[src/rtl/dr_pkg.sv]
// Shared types and widths for the data router command initiator.
// Imported by dr_win_cnt and data_router_ctrl.
package dr_pkg;

  typedef enum logic [1:0] {
    RR = 2'b00,
    BR = 2'b01,
    RP = 2'b10,
    NE = 2'b11
  } rpsel_t;

  typedef enum logic [2:0] {
    IDLE,
    LOAD,
    SLIDE,
    REFRESH,
    WAIT_BLK
  } state_t;

  localparam int BANK_W = 2;
  localparam int ROW_W  = 2;
  localparam int COL_W  = 28;

endpackage

[src/rtl/dr_win_cnt.sv]
// Sliding-window walker: row is the inner index, col steps by STRIDE.
// Holds while en is low; wraps to (0,0) after the terminal count.
module dr_win_cnt
  import dr_pkg::*;
#(
  parameter int KSIZE  = 3,
  parameter int NSTEP  = 30,
  parameter int STRIDE = 1
) (
  input  logic             clk,
  input  logic             rst,
  input  logic             clr,
  input  logic             en,
  output logic [ROW_W-1:0] row,
  output logic [COL_W-1:0] col,
  output logic             last
);

  localparam logic [ROW_W-1:0] ROW_END = ROW_W'(KSIZE - 1);
  localparam logic [COL_W-1:0] COL_END = COL_W'((NSTEP - 1) * STRIDE);
  localparam logic [COL_W-1:0] STEP    = COL_W'(STRIDE);

  logic row_end;

  assign row_end = (row == ROW_END);
  assign last    = row_end && (col == COL_END);

  always_ff @(posedge clk or posedge rst) begin
    if (rst) begin
      row <= '0;
      col <= '0;
    end else if (clr || (en && last)) begin
      row <= '0;
      col <= '0;
    end else if (en) begin
      if (row_end) begin
        row <= '0;
        col <= col + STEP;
      end else begin
        row <= row + ROW_W'(1);
      end
    end
  end

endmodule

[src/rtl/data_router_ctrl.sv]
// Command initiator for the data router: RR load, RP slide, BR refresh.
// Define DR_CTRL_ERRCHK_EN to add the sticky err output.
module data_router_ctrl
  import dr_pkg::*;
#(
  parameter int POY    = 3,
  parameter int BUFW   = 32,
  parameter int BUFH   = 3,
  parameter int KSIZE  = 3,
  parameter int STRIDE = 1,
  parameter int NBLK_W = 8
) (
  input  logic              clk,
  input  logic              rst,
  input  logic              start,
  input  logic [NBLK_W-1:0] nblk,
  input  logic              stall,
  input  logic              blkend,
  output logic [BANK_W-1:0] bank,
  output logic [ROW_W-1:0]  row,
  output logic [COL_W-1:0]  col,
  output logic [1:0]        rpsel,
  output logic              cmd_valid,
  output logic              busy,
  output logic              done
`ifdef DR_CTRL_ERRCHK_EN
  ,
  output logic              err
`endif
);

  localparam int NSTEP = (BUFW - KSIZE) / STRIDE + 1;

  localparam logic [ROW_W-1:0]  LD_END  = ROW_W'(KSIZE - 1);
  localparam logic [BANK_W-1:0] BK_END  = BANK_W'(POY - 1);
  localparam logic [ROW_W-1:0]  RR_END  = ROW_W'(BUFH - 1);
  localparam logic [ROW_W-1:0]  RR_INIT = ROW_W'((BUFH > 1) ? 1 : 0);

  state_t              state;
  logic [NBLK_W-1:0]   nblk_l;
  logic [NBLK_W-1:0]   blk_cnt;
  logic [NBLK_W-1:0]   blk_nxt;
  logic [ROW_W-1:0]    ld_row;
  logic [BANK_W-1:0]   bk;
  logic [ROW_W-1:0]    ref_row;
  logic                armed;
  logic [ROW_W-1:0]    win_row;
  logic [COL_W-1:0]    win_col;
  logic                win_last;
  logic                win_en;
  logic                win_clr;

  assign blk_nxt = blk_cnt + NBLK_W'(1);
  assign win_en  = (state == SLIDE) && !stall;
  assign win_clr = (state == IDLE);

  dr_win_cnt #(
    .KSIZE (KSIZE),
    .NSTEP (NSTEP),
    .STRIDE(STRIDE)
  ) u_win (
    .clk (clk),
    .rst (rst),
    .clr (win_clr),
    .en  (win_en),
    .row (win_row),
    .col (win_col),
    .last(win_last)
  );

  always_ff @(posedge clk or posedge rst) begin
    if (rst) begin
      state     <= IDLE;
      nblk_l    <= '0;
      blk_cnt   <= '0;
      ld_row    <= '0;
      bk        <= '0;
      ref_row   <= '0;
      armed     <= 1'b0;
      bank      <= '0;
      row       <= '0;
      col       <= '0;
      rpsel     <= RR;
      cmd_valid <= 1'b0;
      busy      <= 1'b0;
      done      <= 1'b0;
    end else begin
      cmd_valid <= 1'b0;
      done      <= 1'b0;
      unique case (state)
        IDLE: begin
          if (start) begin
            nblk_l  <= (nblk == '0) ? NBLK_W'(1) : nblk;
            blk_cnt <= '0;
            ld_row  <= '0;
            bk      <= '0;
            ref_row <= RR_INIT;
            busy    <= 1'b1;
            state   <= LOAD;
          end
        end
        LOAD: begin
          if (!stall) begin
            cmd_valid <= 1'b1;
            rpsel     <= RR;
            bank      <= '0;
            row       <= ld_row;
            col       <= '0;
            if (ld_row == LD_END) begin
              ld_row <= '0;
              state  <= SLIDE;
            end else begin
              ld_row <= ld_row + ROW_W'(1);
            end
          end
        end
        SLIDE: begin
          if (!stall) begin
            cmd_valid <= 1'b1;
            rpsel     <= RP;
            bank      <= '0;
            row       <= win_row;
            col       <= win_col;
            if (win_last) state <= REFRESH;
          end
        end
        REFRESH: begin
          if (!stall) begin
            cmd_valid <= 1'b1;
            rpsel     <= BR;
            bank      <= bk;
            row       <= ref_row;
            col       <= '0;
            if (bk == BK_END) begin
              bk    <= '0;
              armed <= 1'b0;
              state <= WAIT_BLK;
            end else begin
              bk <= bk + BANK_W'(1);
            end
          end
        end
        WAIT_BLK: begin
          // the router cannot end a block while the last BR is on the bus
          if (!armed) begin
            armed <= 1'b1;
          end else if (blkend) begin
            if (blk_nxt == nblk_l) begin
              blk_cnt <= '0;
              ref_row <= '0;
              bank    <= '0;
              row     <= '0;
              col     <= '0;
              rpsel   <= RR;
              busy    <= 1'b0;
              done    <= 1'b1;
              state   <= IDLE;
            end else begin
              blk_cnt <= blk_nxt;
              ref_row <= (ref_row == RR_END) ? '0 : ref_row + ROW_W'(1);
              state   <= LOAD;
            end
          end
        end
        default: state <= IDLE;
      endcase
    end
  end

`ifdef DR_CTRL_ERRCHK_EN
  always_ff @(posedge clk or posedge rst) begin
    if (rst) begin
      err <= 1'b0;
    end else if ((blkend && state != WAIT_BLK) || (start && busy)) begin
      err <= 1'b1;
    end
  end
`endif

endmodule

[config.mk]
export PLATFORM = ihp-sg13g2
export DESIGN_NAME = data_router_ctrl
export DESIGN_NICKNAME = d
export VERILOG_FILES = /design/src/rtl/dr_pkg.sv /design/src/rtl/dr_win_cnt.sv /design/src/rtl/data_router_ctrl.sv
export SDC_FILE = /design/constraint.sdc
export NUM_CORES = 1
export LEC_CHECK = 0
export BUFFER_PORTS_ARGS = -buffer_cell sg13g2_buf_2
export CAP_MARGIN = 15
export CORE_ASPECT_RATIO = 0.8
export CORE_MARGIN = 35
export CORE_UTILIZATION = 53
export CTS_CLUSTER_DIAMETER = 120
export DETAILED_ROUTE_END_ITERATION = 10
export GPL_ROUTABILITY_DRIVEN = 0
export PLACE_DENSITY_LB_ADDON = 0.15
export REMOVE_ABC_BUFFERS = 1
export SYNTH_ARGS = -nofsm -noshare
export SYNTH_HDL_FRONTEND = slang
export SYNTH_SLANG_ARGS = --single-unit
[constraint.sdc]
create_clock -name clk -period 1.9 [get_ports clk]
set_input_delay 0.285 -clock clk [delete_from_list [all_inputs] [get_ports clk]]
set_output_delay 0.285 -clock clk [all_outputs]
set_load 0.005 [all_outputs]
# Word level (Yosys, flattened, before mapping)
# Cells that the tools add are included.
# W data, S select, Z words.
# classes
add_sub_neg	6
n_eq_ne	22
muxes	69
reduce_logical	30
# ops
op	n
$mux W28	8
$pmux W28 S3	1
$mux W2	23
$mux W8	5
$add A28 B1 Y28 const B	1
$eq A28 B5 Y1 const B	1
$mux W3	9
$ne A2 B2 Y1 const B	11
$pmux W2 S4	2
$pmux W8 S2	1
$pmux W3 S5	1
$mux W1	13
$pmux W2 S2	3
$reduce_and A6 Y1	2
$reduce_bool A2 Y1	6
$reduce_and A3 Y1	3
$reduce_and A9 Y1	1
$add A2 B1 Y2 const B	4
$add A8 B1 Y8 const B	1
$eq A2 B2 Y1 const B	4
$eq A8 B8 Y1	1
$logic_not A8 Y1	1
$reduce_and A7 Y1	1
$eq A3 B2 Y1 const B	2
16 further kinds	22
# word_totals
regBits	93
out_inout_bits	37
wordCells	143

# Longest topological paths before layout
# Gate-level depths: netlist of the first run.
# depth
ltp_word	6
ltp_mapped	10

# Cells and area by module
# From an unflattened synthesis of the first run, not the netlist that was laid out.
# hier_totals
hier_cells	530
area_unflattened_um2	8831.1
# by_module_without_submodules
module	instances	cells_per_inst	area_per_inst_um2	seq_area_each_um2
data_router_ctrl	1	348	5824.6	3086.3
dr_win_cnt	1	182	3006.4	1469.7

# Worst setup path after synthesis of the first run
# OpenSTA, ideal clock, no wires.
# synth_timing
kind	register to register
from	register blk_cnt[0]
to	register row[0]
setup_time_ps	122
t_arrival_ps	1257
setup_slack_ps	521
stages_incl_launch_ff	10
n_path_buf	3
synth_period_minus_slack_ps	1379
cell_sequence	dfrbpq_1 buf_16 nand4_1 buf_4 nor4_2 a221oi_1 or3_1 o21ai_1 buf_8 mux2_1
# synth_via
elab_chain_cells	4
# synth_rtl
element	line_no	source
start: declaration	data_router_ctrl.sv:41	logic [NBLK_W-1:0] blk_cnt;
start signal: assignment	data_router_ctrl.sv:159	blk_cnt <= blk_nxt;
$add A8 B1 Y8	data_router_ctrl.sv:53	assign blk_nxt = blk_cnt + NBLK_W'(1);
$eq A8 B8 Y1	data_router_ctrl.sv:148	if (blk_nxt == nblk_l) begin
$ne A2 B2 Y1 (no source line)	--	
$reduce_and A7 Y1 (no source line)	--	
end signal: assignment	data_router_ctrl.sv:107	row <= ld_row;
end signal: assignment	data_router_ctrl.sv:122	row <= win_row;
end signal: assignment	data_router_ctrl.sv:132	row <= ref_row;
end: declaration	data_router_ctrl.sv:20	output logic [ROW_W-1:0] row,
# Every way passes these cells.
# A chain may end at the register's enable or synchronous reset.

# Worst setup path in the final report of the first run
# layout_timing
from	register blk_cnt[1]
to	register col[27]
# layout_via
elab_chain_cells	4
# layout_rtl
element	line_no	source
$add A8 B1 Y8	data_router_ctrl.sv:53	
$eq A8 B8 Y1	data_router_ctrl.sv:148	
$ne A2 B2 Y1 (no source line)	--	
$reduce_and A6 Y1 (no source line)	--	
end signal: assignment	data_router_ctrl.sv:123	col <= win_col;
end: declaration	data_router_ctrl.sv:21	output logic [COL_W-1:0] col,
# Every way passes these cells.

==> impl_metrics.xml, run 1 <==
<?xml version="1.0" encoding="UTF-8"?>
<metrics>
  <group name="routing">
    <metric name="drt_first_pass_iters" unit="">4</metric>
    <metric name="routed_wire_length_per_instance" unit="µm">25.70</metric>
    <metric name="post_drt_via_cell_ratio" unit="">6.057</metric>
    <metric name="wl" unit="mm">14.85</metric>
    <metric name="route.detailed.drc" unit="">0</metric>
    <metric name="num_vias" unit="">3501</metric>
    <metric name="drt-initial-drc-count" unit="">100</metric>
    <metric name="antenna_violating_nets_post_route" unit="">0</metric>
  </group>
  <group name="floorplanning">
    <metric name="initial_utilization" unit="">0.5444</metric>
    <metric name="io_pins" unit="">50</metric>
    <metric name="rows" unit="">30</metric>
    <metric name="core-area" unit="µm²">16490</metric>
    <metric name="floorplan_die_height" unit="µm">186.4</metric>
    <metric name="die_width" unit="µm">215.5</metric>
    <metric name="well_tap_count" unit="">0</metric>
    <metric name="die_outline_area" unit="µm²">40180</metric>
  </group>
  <group name="layout">
    <metric name="final_net_count" unit="">590</metric>
    <metric name="instances_no_fill" unit="">578</metric>
    <metric name="final_design_area_no_fill" unit="µm²">9718</metric>
    <metric name="post_route_cells_drive_above_1_share" unit="">0.1453</metric>
    <metric name="antenna_cells" unit="">0</metric>
    <metric name="multiInputGateArea" unit="µm²">3324</metric>
    <metric name="layout.area.seq" unit="µm²">4556</metric>
    <metric name="area.growth.synth_to_final" unit="%">8.224</metric>
    <metric name="fillCellCount" unit="">865</metric>
  </group>
  <group name="synth">
    <metric name="synthDistinctLibCells" unit="">35</metric>
    <metric name="synth.ff_latch_count" unit="">93</metric>
    <metric name="synth_seq_area_share" unit="">0.5074</metric>
    <metric name="synth_area_per_inst" unit="µm²">17.75</metric>
    <metric name="ys_warn_count" unit="">1</metric>
    <metric name="mappedNetlistArea" unit="µm²">8979</metric>
    <metric name="synth_cells" unit="">506</metric>
  </group>
  <group name="setup_path">
    <metric name="criticalPathCategory" unit="">register to register</metric>
    <metric name="cp_slowest_stage_delay" unit="ns">0.29</metric>
    <metric name="cp_common_cell" unit="">o21ai_1</metric>
    <metric name="cpMaxStageDelayCell" unit="">nand3_1</metric>
    <metric name="worst-endpoint-arrival" unit="ns">1.88</metric>
    <metric name="critPathCaptureType" unit="">register</metric>
    <metric name="cp.required" unit="ns">2.07</metric>
    <metric name="worstPathMaxFanout" unit="">8</metric>
    <metric name="start_kind" unit="">register</metric>
    <metric name="critical_path_cell_by_cell" unit="">nand3_1 -&gt; o21ai_1 -&gt; and4_2 -&gt; o21ai_1 -&gt; o21ai_1 -&gt; buf_2 -&gt; buf_1 -&gt; o21ai_1</metric>
  </group>
  <group name="clocking">
    <metric name="cell_at_the_root_of_the_clock_tree" unit="">buf_8</metric>
    <metric name="clock_latency_at_the_later_pin_of_the_worst_skew_pair" unit="ns">0.29</metric>
    <metric name="numClockSinks" unit="">93</metric>
    <metric name="ctsLongestPathBuffers" unit="">2</metric>
    <metric name="path_clk_slew" unit="ns">0.03</metric>
    <metric name="htreeDepth" unit="">4</metric>
    <metric name="cts_tree" unit="">built</metric>
    <metric name="post_cts.resized_instances" unit="">0</metric>
    <metric name="cts_hold_repair.buffers" unit="">0</metric>
    <metric name="numCtsBuffers" unit="">17</metric>
  </group>
  <group name="timing">
    <metric name="timing.final.hold_violations" unit="">0</metric>
    <metric name="drv_slew" unit="">0</metric>
    <metric name="fanout_violations" unit="">1</metric>
    <metric name="setup_violations" unit="">0</metric>
    <metric name="worst-slew-pin-transition" unit="ns">0.2965</metric>
    <metric name="max_slew_margin" unit="">0.8818</metric>
    <metric name="timing.hold.ws" unit="ns">0.1881</metric>
    <metric name="final_period_minus_worst_setup_slack" unit="ns">1.707</metric>
    <metric name="setup_total_negative_slack" unit="ns">0</metric>
    <metric name="final.setup_skew" unit="ns">0.005863</metric>
    <metric name="clock.fmax" unit="GHz">0.5859</metric>
    <metric name="post-route-period-util" unit="">0.8983</metric>
    <metric name="grt_setup_unrepaired" unit="">false</metric>
  </group>
  <group name="grt">
    <metric name="globalRouteTotalUtil" unit="">0.05098</metric>
    <metric name="antenna_found_initial" unit="">0</metric>
    <metric name="grt_remaining_overflow" unit="">0</metric>
    <metric name="first_global_vias" unit="">3746</metric>
    <metric name="grt_start_max_net_pins" unit="">17</metric>
    <metric name="grt_pass1_wl" unit="mm">23.56</metric>
  </group>
  <group name="pwr">
    <metric name="power.total" unit="mW">5.859</metric>
    <metric name="power.static_leakage" unit="nW">481.1</metric>
    <metric name="vdd_drop_max" unit="mV">5.857</metric>
    <metric name="power.density" unit="nW/µm²">602.9</metric>
  </group>
  <group name="hold_path">
    <metric name="timing.hold.worst.class" unit="">primary input to register</metric>
  </group>
  <group name="placement">
    <metric name="dp_hpwl" unit="mm">11.52</metric>
    <metric name="placed_cells_incl_taps" unit="">557</metric>
    <metric name="number_of_port_buffers" unit="">49</metric>
    <metric name="placedInstanceArea" unit="µm²">8938</metric>
  </group>
  <group name="outcome">
    <metric name="run_status" unit="">finished with violations</metric>
    <metric name="violations" unit="">fanout limit</metric>
  </group>
  <group name="run">
    <metric name="cap_viol_max_count" unit="">0</metric>
  </group>
</metrics>
-- layer usage --
metal   wire length [µm]  vias up  GRT usage  share of wire
Metal1                 -     1903          -              -
Metal2              7234     1575     0.1132           0.49
Metal3              7532       23    0.09257           0.51
Metal4                85        0          0         0.0057
Metal5                 0        -          0              0
-- synth_stat cells, drive strengths merged --
master	n	area share
a21o	7	0.0099
a21oi	5	0.0051
a221oi	4	0.0065
a22oi	11	0.013
and2	8	0.0081
and3	5	0.0071
and4	5	0.0083
buf	39	0.092
dfrbpq	93	0.51
inv	50	0.030
mux2	13	0.026
nand2	52	0.042
nand2b	9	0.0091
nand3	24	0.024
nand3b	6	0.0085
nand4	12	0.015
nor2	37	0.031
nor2b	3	0.0030
nor3	7	0.0079
nor4	12	0.018
o21ai	58	0.059
or2	7	0.0073
or3	8	0.012
xnor2	8	0.013
xor2	23	0.037
-- state kept, by name, indices dropped and copies added (netlist names), 2 cells and up --
| register | flops |
|---|---|
| col | 28 |
| ld_row | 2 |
| nblk_l | 8 |
| bk | 2 |
| u_win.col | 28 |
| state | 3 |
| u_win.row | 2 |
| rpsel | 2 |
| bank | 2 |
| ref_row | 2 |
| blk_cnt | 8 |
| row | 2 |
-- stage by stage --
stage / utilization / setup WS, ns
2_1_floorplan: - / -0.3843
4_1_cts: 0.5883 / 0.1209
6_report: 0.5892 / 0.1933
3_5_place_dp: 0.5419 / 0.1443
5_1_grt: 0.5892 / 0.04687
3_3_place_gp: 0.5419 / 0.2190
-- worst paths after layout --
check	from	end	slack, ns	depth (start not counted)
max	blk_cnt[1]$_DFFE_PP0P_	col[27]$_DFFE_PP0P_	0.19	8
min	nblk[0]	nblk_l[0]$_DFFE_PP0P_	0.19	3
max reg2reg	blk_cnt[1]$_DFFE_PP0P_	col[27]$_DFFE_PP0P_	0.19	8
min reg2reg	col[7]$_DFFE_PP0P_	col[7]$_DFFE_PP0P_	0.30	2
max in group asynchronous	rst	col[0]$_DFFE_PP0P_	1.09	4
min in group asynchronous	rst	u_win.col[22]$_DFFE_PP0P_	0.46	3
-- cell families after synthesis --
kind of cell / Yosys count / synth area share
AND/OR/NAND/NOR: 195 / 0.2005
flip-flops: 93 / 0.5074
buffers and inverters: 89 / 0.1225
AO/OA/AOI/OAI: 85 / 0.09331
XOR/XNOR: 31 / 0.05011
multiplexers: 13 / 0.02627
-- cells in the final DEF (no fill, tap or decap), types with 2 or more instances in the layout --
| cell | count |
|---|---|
| a221oi_1 | 4 |
| buf_8 | 3 |
| nand3b_1 | 6 |
| nor4_1 | 9 |
| buf_2 | 55 |
| nor3_1 | 6 |
| mux2_1 | 13 |
| xor2_1 | 23 |
| and2_1 | 8 |
| and4_1 | 4 |
| nand3_1 | 24 |
| and3_1 | 5 |
| inv_1 | 53 |
| dfrbpq_1 | 93 |
| buf_1 | 33 |
| buf_16 | 16 |
| or2_1 | 6 |
| nand2b_1 | 9 |
| or3_1 | 7 |
| nand2_1 | 52 |
| nor2b_1 | 3 |
| nor2_1 | 35 |
| xnor2_1 | 8 |
| a22oi_1 | 11 |
| a21oi_1 | 5 |
| nor2_2 | 2 |
| a21o_1 | 7 |
| o21ai_1 | 58 |
| nor4_2 | 3 |
| nand4_1 | 12 |
-- report_power, final --
part | total, mW | switching (mW) | internal (mW)
Combinational | 0.891 | 0.500 | 0.391
Sequential | 3.13 | 0.150 | 2.98
Clock | 1.84 | 0.572 | 1.26
-- critical path: cells and delay by family, from the launching register on --
| kind | cells | cell delay [ns] |
|---|---|---|
| and+or+nand+nor | 2 | 0.50 |
| AOI/OAI and AO/OA | 4 | 0.46 |
| buffers and inverters | 2 | 0.38 |
| DFF | 1 | 0.25 |
-- layout make-up --
class / count / share of cell area
clock inverters: 3 / 0.001680
clock buffers: 17 / 0.07711
flip-flops and latches: 93 / 0.4688
inverters: 50 / 0.02801
multi-input cells: 324 / 0.3420
repair buffers: 91 / 0.08234
-- repair_timing --
item / CTS / global route
setup endpoints to repair: 0 / 11
hold endpoints to repair: 0 / 0
setup buffers: 0 / 1
Power figures use the tool's default switching activity.
==> run 2: changes to the inputs <==
--- a/config.mk
+++ b/config.mk
@@ -7,9 +7,11 @@
 export LEC_CHECK = 0
 export BUFFER_PORTS_ARGS = -buffer_cell sg13g2_buf_2
 export CAP_MARGIN = 15
+export CELL_PAD_IN_SITES_DETAIL_PLACEMENT = 0
+export CELL_PAD_IN_SITES_GLOBAL_PLACEMENT = 2
 export CORE_ASPECT_RATIO = 0.8
 export CORE_MARGIN = 35
-export CORE_UTILIZATION = 53
+export CORE_UTILIZATION = 37
 export CTS_CLUSTER_DIAMETER = 120
 export DETAILED_ROUTE_END_ITERATION = 10
 export GPL_ROUTABILITY_DRIVEN = 0
==> impl_metrics.xml, run 2 (synthesis gave the netlist of run 1 again) <==
<?xml version="1.0" encoding="UTF-8"?>
<metrics>
  <group name="outcome">
    <metric name="run_status" unit="">finished with violations</metric>
    <metric name="violations" unit="">fanout limit</metric>
  </group>
  <group name="timing">
    <metric name="worst-slew-pin-transition" unit="ns">0.3013</metric>
    <metric name="drv_slew" unit="">0</metric>
    <metric name="clock.fmax" unit="GHz">0.5990</metric>
    <metric name="finalWorstSetupSlack" unit="ns">0.2306</metric>
    <metric name="final_period_minus_worst_setup_slack" unit="ns">1.669</metric>
    <metric name="grt_setup_unrepaired" unit="">false</metric>
    <metric name="post-route-period-util" unit="">0.8786</metric>
    <metric name="timing.final.hold_violations" unit="">0</metric>
    <metric name="max_slew_margin" unit="">0.8798</metric>
    <metric name="fanout_violations" unit="">1</metric>
    <metric name="setup_violations" unit="">0</metric>
    <metric name="final.setup_skew" unit="ns">0.005266</metric>
    <metric name="setup_total_negative_slack" unit="ns">0</metric>
  </group>
  <group name="setup_path">
    <metric name="cp_num_cells" unit="">8</metric>
    <metric name="cp_common_cell" unit="">o21ai_1</metric>
    <metric name="cp_slowest_stage_delay" unit="ns">0.29</metric>
    <metric name="cp.required" unit="ns">2.08</metric>
    <metric name="timing.reg2reg.setup_slack" unit="ns">0.23</metric>
    <metric name="cpMaxStageDelayCell" unit="">nand3_1</metric>
    <metric name="start_kind" unit="">register</metric>
    <metric name="worst-endpoint-arrival" unit="ns">1.85</metric>
    <metric name="reg2reg_depth" unit="">8</metric>
    <metric name="critical_path_cell_by_cell" unit="">nand3_1 -&gt; o21ai_1 -&gt; and4_2 -&gt; o21ai_1 -&gt; o21ai_1 -&gt; buf_4 -&gt; buf_1 -&gt; o21ai_1</metric>
    <metric name="worstPathMaxFanout" unit="">8</metric>
    <metric name="path_buf_inv" unit="">2</metric>
    <metric name="cp_top_family" unit="">simple AND/OR/NAND/NOR gates</metric>
    <metric name="criticalPathCategory" unit="">register to register</metric>
    <metric name="critPathCaptureType" unit="">register</metric>
  </group>
  <group name="grt">
    <metric name="grt_pass1_wl" unit="mm">25.71</metric>
    <metric name="grt_remaining_overflow" unit="">0</metric>
    <metric name="antenna_found_initial" unit="">0</metric>
    <metric name="first_global_vias" unit="">3908</metric>
    <metric name="grt_start_max_net_pins" unit="">17</metric>
    <metric name="globalRouteTotalUtil" unit="">0.04439</metric>
  </group>
  <group name="pwr">
    <metric name="power.static_leakage" unit="nW">912.5</metric>
    <metric name="power.share.switching" unit="">0.2138</metric>
    <metric name="pwr-share-comb" unit="">0.153</metric>
    <metric name="power.density" unit="nW/µm²">600.6</metric>
    <metric name="power_report.internal_total" unit="mW">4.637</metric>
    <metric name="p_clk_frac" unit="">0.316</metric>
    <metric name="vdd_drop_max" unit="mV">6.451</metric>
    <metric name="sw_power" unit="mW">1.261</metric>
    <metric name="seq_power_share" unit="">0.531</metric>
  </group>
  <group name="hold_path">
    <metric name="worst_hold_path.num_cells" unit="">3</metric>
    <metric name="timing.hold.worst.class" unit="">primary input to register</metric>
  </group>
  <group name="placement">
    <metric name="pre_cts_ws" unit="ns">0.1621</metric>
    <metric name="dp_hpwl" unit="mm">12.85</metric>
    <metric name="number_of_port_buffers" unit="">49</metric>
  </group>
  <group name="floorplanning">
    <metric name="core-area" unit="µm²">23650</metric>
    <metric name="rows" unit="">36</metric>
    <metric name="io_pins" unit="">50</metric>
    <metric name="well_tap_count" unit="">0</metric>
    <metric name="floorplan_die_height" unit="µm">209.3</metric>
    <metric name="initial_utilization" unit="">0.3798</metric>
    <metric name="die_outline_area" unit="µm²">51110</metric>
    <metric name="die_width" unit="µm">244.2</metric>
  </group>
  <group name="routing">
    <metric name="routed_wire_length_per_instance" unit="µm">27.90</metric>
    <metric name="route.detailed.drc" unit="">0</metric>
    <metric name="antenna_violating_nets_post_route" unit="">0</metric>
    <metric name="drt_first_pass_iters" unit="">4</metric>
    <metric name="num_vias" unit="">3550</metric>
    <metric name="drt-initial-drc-count" unit="">100</metric>
    <metric name="wl" unit="mm">16.46</metric>
    <metric name="post_drt_via_cell_ratio" unit="">6.017</metric>
  </group>
  <group name="clocking">
    <metric name="path_clk_slew" unit="ns">0.03</metric>
    <metric name="cell_at_the_root_of_the_clock_tree" unit="">buf_8</metric>
    <metric name="htreeDepth" unit="">4</metric>
    <metric name="clock_latency_at_the_later_pin_of_the_worst_skew_pair" unit="ns">0.30</metric>
    <metric name="cts_tree" unit="">built</metric>
    <metric name="ctsLongestPathBuffers" unit="">2</metric>
    <metric name="numClockSinks" unit="">93</metric>
    <metric name="numCtsBuffers" unit="">17</metric>
  </group>
  <group name="run">
    <metric name="cap_viol_max_count" unit="">0</metric>
  </group>
  <group name="layout">
    <metric name="area.growth.synth_to_final" unit="%">9.376</metric>
    <metric name="antenna_cells" unit="">0</metric>
    <metric name="layout.cells.most_common" unit="">dfrbpq_1</metric>
    <metric name="post_route_cells_drive_above_1_share" unit="">0.1390</metric>
    <metric name="largest_registers_ranked_by_flip_flop_count" unit="">col: 28 flops, u_win.col: 28 flops</metric>
    <metric name="final_net_count" unit="">602</metric>
    <metric name="mostFrequentLayoutCells" unit="">93 x dfrbpq_1, 58 x o21ai_1, 53 x inv_1</metric>
    <metric name="post-route-util" unit="">0.4154</metric>
  </group>
</metrics>
-- run 2: worst paths after layout --
kind / to / from
max: col[3]$_DFFE_PP0P_ / blk_cnt[2]$_DFFE_PP0P_
min: nblk_l[0]$_DFFE_PP0P_ / nblk[0]
max reg2reg: col[3]$_DFFE_PP0P_ / blk_cnt[2]$_DFFE_PP0P_
min reg2reg: col[24]$_DFFE_PP0P_ / col[24]$_DFFE_PP0P_
max in group asynchronous: col[11]$_DFFE_PP0P_ / rst
min in group asynchronous: col[5]$_DFFE_PP0P_ / rst
-- run 2: power groups by stage --
stage	Combinational, mW	Clock (mW)	Sequential, mW
after global routing	1.02	1.98	3.17
after floorplan	0.571	0	3.13
final	0.901	1.86	3.13
after global placement	0.910	0	3.16
after detailed placement	0.915	0	3.17
after CTS	0.922	1.90	3.14
-- run 2: repair_timing --
action	4_1_cts	5_1_grt
endpoints found under the setup margin	0	1
setup buffers	0	1
gates resized for setup	0	0
hold buffers	0	0
-- run 2: per-stage QoR --
stage	power (mW)	hold WS (ns)	instances	instance area, µm²
detailed placement	4.082	0.2906	569	9041
floorplan	3.698	0.2802	467	8152
global route	6.163	0.1590	590	9821
global placement	4.072	0.2860	568	9034
CTS	5.965	0.1605	589	9807
finish	5.899	0.1779	590	9821
-- run 2: metal layers --
metal   vias up  GRT usage  routed length (µm)
Metal1     1941          -                   -
Metal2     1599    0.09267                7977
Metal3       10    0.08513                8446
Metal4        0          0                  38
Metal5        -          0                   0
-- run 2: tightest hold or removal path: stages --
cell and delay (ns):
buf_2 0.06, a21oi_1 0.05, o21ai_1 0.05
-- run 2: area by class of cell --
cell class / instances / area (µm²)
repair buffers: 103 / 903.6
clock buffers: 17 / 749.3
fillers: 1480 / 13820
multi-input cells: 324 / 3324
inverters: 50 / 272.2
flip-flops and latches: 93 / 4556
clock inverters: 3 / 16.33
==> run 3: changes to the inputs <==
--- a/config.mk
+++ b/config.mk
@@ -16,6 +16,7 @@
 export DETAILED_ROUTE_END_ITERATION = 10
 export GPL_ROUTABILITY_DRIVEN = 0
 export PLACE_DENSITY_LB_ADDON = 0.15
+export RECOVER_POWER = 50
 export REMOVE_ABC_BUFFERS = 1
 export SYNTH_ARGS = -nofsm -noshare
 export SYNTH_HDL_FRONTEND = slang
==> impl_metrics.xml, run 3 (synthesis gave the netlist of run 1 again) <==
<?xml version="1.0" encoding="UTF-8"?>
<metrics>
  <group name="pwr">
    <metric name="sw_power" unit="mW">1.262</metric>
    <metric name="seq_power_share" unit="">0.532</metric>
    <metric name="power.total" unit="mW">5.884</metric>
    <metric name="power.density" unit="nW/µm²">605.2</metric>
    <metric name="p_clk_frac" unit="">0.317</metric>
    <metric name="vdd_drop_max" unit="mV">5.567</metric>
    <metric name="power_report.internal_total" unit="mW">4.621</metric>
    <metric name="power.share.switching" unit="">0.2144</metric>
    <metric name="pwr-share-comb" unit="">0.150</metric>
    <metric name="power.static_leakage" unit="nW">913.3</metric>
  </group>
  <group name="setup_path">
    <metric name="cpMaxStageDelayCell" unit="">nand3_1</metric>
    <metric name="criticalPathCategory" unit="">register to register</metric>
    <metric name="cp.required" unit="ns">2.08</metric>
    <metric name="cp_slowest_stage_delay" unit="ns">0.29</metric>
    <metric name="start_kind" unit="">register</metric>
    <metric name="cp_top_family" unit="">simple AND/OR/NAND/NOR gates</metric>
    <metric name="cp_common_cell" unit="">o21ai_1</metric>
    <metric name="critical_path_cell_by_cell" unit="">nand3_1 -&gt; o21ai_1 -&gt; and4_2 -&gt; o21ai_1 -&gt; o21ai_1 -&gt; buf_4 -&gt; buf_1 -&gt; o21ai_1</metric>
    <metric name="path_buf_inv" unit="">2</metric>
    <metric name="critPathCaptureType" unit="">register</metric>
    <metric name="worstPathMaxFanout" unit="">8</metric>
    <metric name="cp_num_cells" unit="">8</metric>
    <metric name="worst-endpoint-arrival" unit="ns">1.84</metric>
    <metric name="reg2reg_depth" unit="">8</metric>
  </group>
  <group name="layout">
    <metric name="multiInputGateArea" unit="µm²">3324</metric>
    <metric name="layout.area.seq" unit="µm²">4556</metric>
    <metric name="largest_registers_ranked_by_flip_flop_count" unit="">col: 28 flops, u_win.col: 28 flops</metric>
    <metric name="final_net_count" unit="">602</metric>
    <metric name="area.growth.synth_to_final" unit="%">8.264</metric>
    <metric name="final_design_area_no_fill" unit="µm²">9722</metric>
    <metric name="post_route_cells_drive_above_1_share" unit="">0.07288</metric>
    <metric name="post-route-util" unit="">0.4111</metric>
    <metric name="layout.cells.most_common" unit="">dfrbpq_1</metric>
    <metric name="antenna_cells" unit="">0</metric>
    <metric name="fillCellCount" unit="">1489</metric>
    <metric name="mostFrequentLayoutCells" unit="">93 x dfrbpq_1, 86 x buf_1, 58 x o21ai_1</metric>
  </group>
  <group name="grt">
    <metric name="grt_pass1_wl" unit="mm">25.71</metric>
    <metric name="grt_remaining_overflow" unit="">0</metric>
    <metric name="globalRouteTotalUtil" unit="">0.04439</metric>
    <metric name="grt_start_max_net_pins" unit="">17</metric>
    <metric name="antenna_found_initial" unit="">0</metric>
    <metric name="first_global_vias" unit="">3908</metric>
  </group>
  <group name="clocking">
    <metric name="post-cts-setup-buffer-count" unit="">0</metric>
    <metric name="post_cts.resized_instances" unit="">0</metric>
    <metric name="cts_tree" unit="">built</metric>
    <metric name="cts_hold_repair.buffers" unit="">0</metric>
    <metric name="htreeDepth" unit="">4</metric>
    <metric name="ctsLongestPathBuffers" unit="">2</metric>
    <metric name="clock_latency_at_the_later_pin_of_the_worst_skew_pair" unit="ns">0.30</metric>
    <metric name="numCtsBuffers" unit="">17</metric>
    <metric name="path_clk_slew" unit="ns">0.03</metric>
    <metric name="numClockSinks" unit="">93</metric>
    <metric name="cell_at_the_root_of_the_clock_tree" unit="">buf_8</metric>
  </group>
  <group name="routing">
    <metric name="num_vias" unit="">3547</metric>
    <metric name="routed_wire_length_per_instance" unit="µm">27.84</metric>
    <metric name="post_drt_via_cell_ratio" unit="">6.012</metric>
    <metric name="antenna_violating_nets_post_route" unit="">0</metric>
    <metric name="drt-initial-drc-count" unit="">96</metric>
    <metric name="drt_first_pass_iters" unit="">4</metric>
    <metric name="route.detailed.drc" unit="">0</metric>
    <metric name="wl" unit="mm">16.43</metric>
  </group>
  <group name="timing">
    <metric name="drv_slew" unit="">0</metric>
    <metric name="max_slew_margin" unit="">0.8799</metric>
    <metric name="post-route-period-util" unit="">0.8775</metric>
    <metric name="timing.final.hold_violations" unit="">0</metric>
    <metric name="final_period_minus_worst_setup_slack" unit="ns">1.667</metric>
    <metric name="setup_violations" unit="">0</metric>
    <metric name="fanout_violations" unit="">1</metric>
    <metric name="setup_total_negative_slack" unit="ns">0</metric>
    <metric name="final.setup_skew" unit="ns">0.005211</metric>
    <metric name="worst-slew-pin-transition" unit="ns">0.3013</metric>
    <metric name="clock.fmax" unit="GHz">0.5998</metric>
    <metric name="timing.hold.ws" unit="ns">0.1778</metric>
    <metric name="grt_setup_unrepaired" unit="">false</metric>
  </group>
  <group name="floorplanning">
    <metric name="rows" unit="">36</metric>
    <metric name="core-area" unit="µm²">23650</metric>
    <metric name="floorplan_die_height" unit="µm">209.3</metric>
    <metric name="initial_utilization" unit="">0.3798</metric>
    <metric name="well_tap_count" unit="">0</metric>
    <metric name="die_width" unit="µm">244.2</metric>
    <metric name="die_outline_area" unit="µm²">51110</metric>
    <metric name="io_pins" unit="">50</metric>
  </group>
  <group name="placement">
    <metric name="number_of_port_buffers" unit="">49</metric>
    <metric name="dp_hpwl" unit="mm">12.85</metric>
    <metric name="placedInstanceArea" unit="µm²">9041</metric>
  </group>
  <group name="outcome">
    <metric name="violations" unit="">fanout limit</metric>
    <metric name="run_status" unit="">finished with violations</metric>
  </group>
  <group name="hold_path">
    <metric name="timing.hold.worst.class" unit="">primary input to register</metric>
    <metric name="worst_hold_path.num_cells" unit="">3</metric>
  </group>
  <group name="run">
    <metric name="cap_viol_max_count" unit="">0</metric>
  </group>
</metrics>
## run 3: cell count changes in the layout (fill, tap and decap cells not counted)
cell   change
buf_1     +39
buf_2     -37
buf_8      -2
## run 3: power groups by stage
stage / clock (mW) / sequential [mW] / combinational, mW
final: 1.87 / 3.13 / 0.884
after CTS: 1.90 / 3.14 / 0.922
after detailed placement: 0 / 3.17 / 0.915
after global placement: 0 / 3.16 / 0.910
after global routing: 1.98 / 3.16 / 1.01
after floorplan: 0 / 3.13 / 0.571
## run 3: worst paths after layout
path | slack, ns | startpoint | to
max reg2reg | 0.23 | blk_cnt[2]$_DFFE_PP0P_ | col[3]$_DFFE_PP0P_
max in group asynchronous | 0.72 | rst | col[11]$_DFFE_PP0P_
min | 0.18 | nblk[0] | nblk_l[0]$_DFFE_PP0P_
min reg2reg | 0.29 | col[24]$_DFFE_PP0P_ | col[24]$_DFFE_PP0P_
max | 0.23 | blk_cnt[2]$_DFFE_PP0P_ | col[3]$_DFFE_PP0P_
min in group asynchronous | 0.29 | rst | col[5]$_DFFE_PP0P_
## run 3: layout make-up
| cell class | count | share of cell area |
|---|---|---|
| Sequential cell | 93 | 0.4686 |
| Multi-Input combinational cell | 324 | 0.3419 |
| Timing Repair Buffer | 103 | 0.08268 |
| Clock buffer | 17 | 0.07708 |
| Inverter | 50 | 0.02800 |
| Clock inverter | 3 | 0.001680 |
## run 3: per-stage QoR
step / worst slack, ns / cells
after floorplan: -0.3843 / 467
after global placement: 0.2361 / 568
after detailed placement: 0.1621 / 569
after CTS: 0.1440 / 589
after global routing: 0.04745 / 590
final: 0.2328 / 590
## run 3: per-layer routing
metal,wire (µm),GRT usage
Metal4,36,0
Metal2,7950,0.09267
Metal3,8439,0.08513
Metal5,0,0
## run 3: tightest hold or removal path, cell delays in order
cell and delay, ns:
buf_2 0.06, a21oi_1 0.05, o21ai_1 0.05
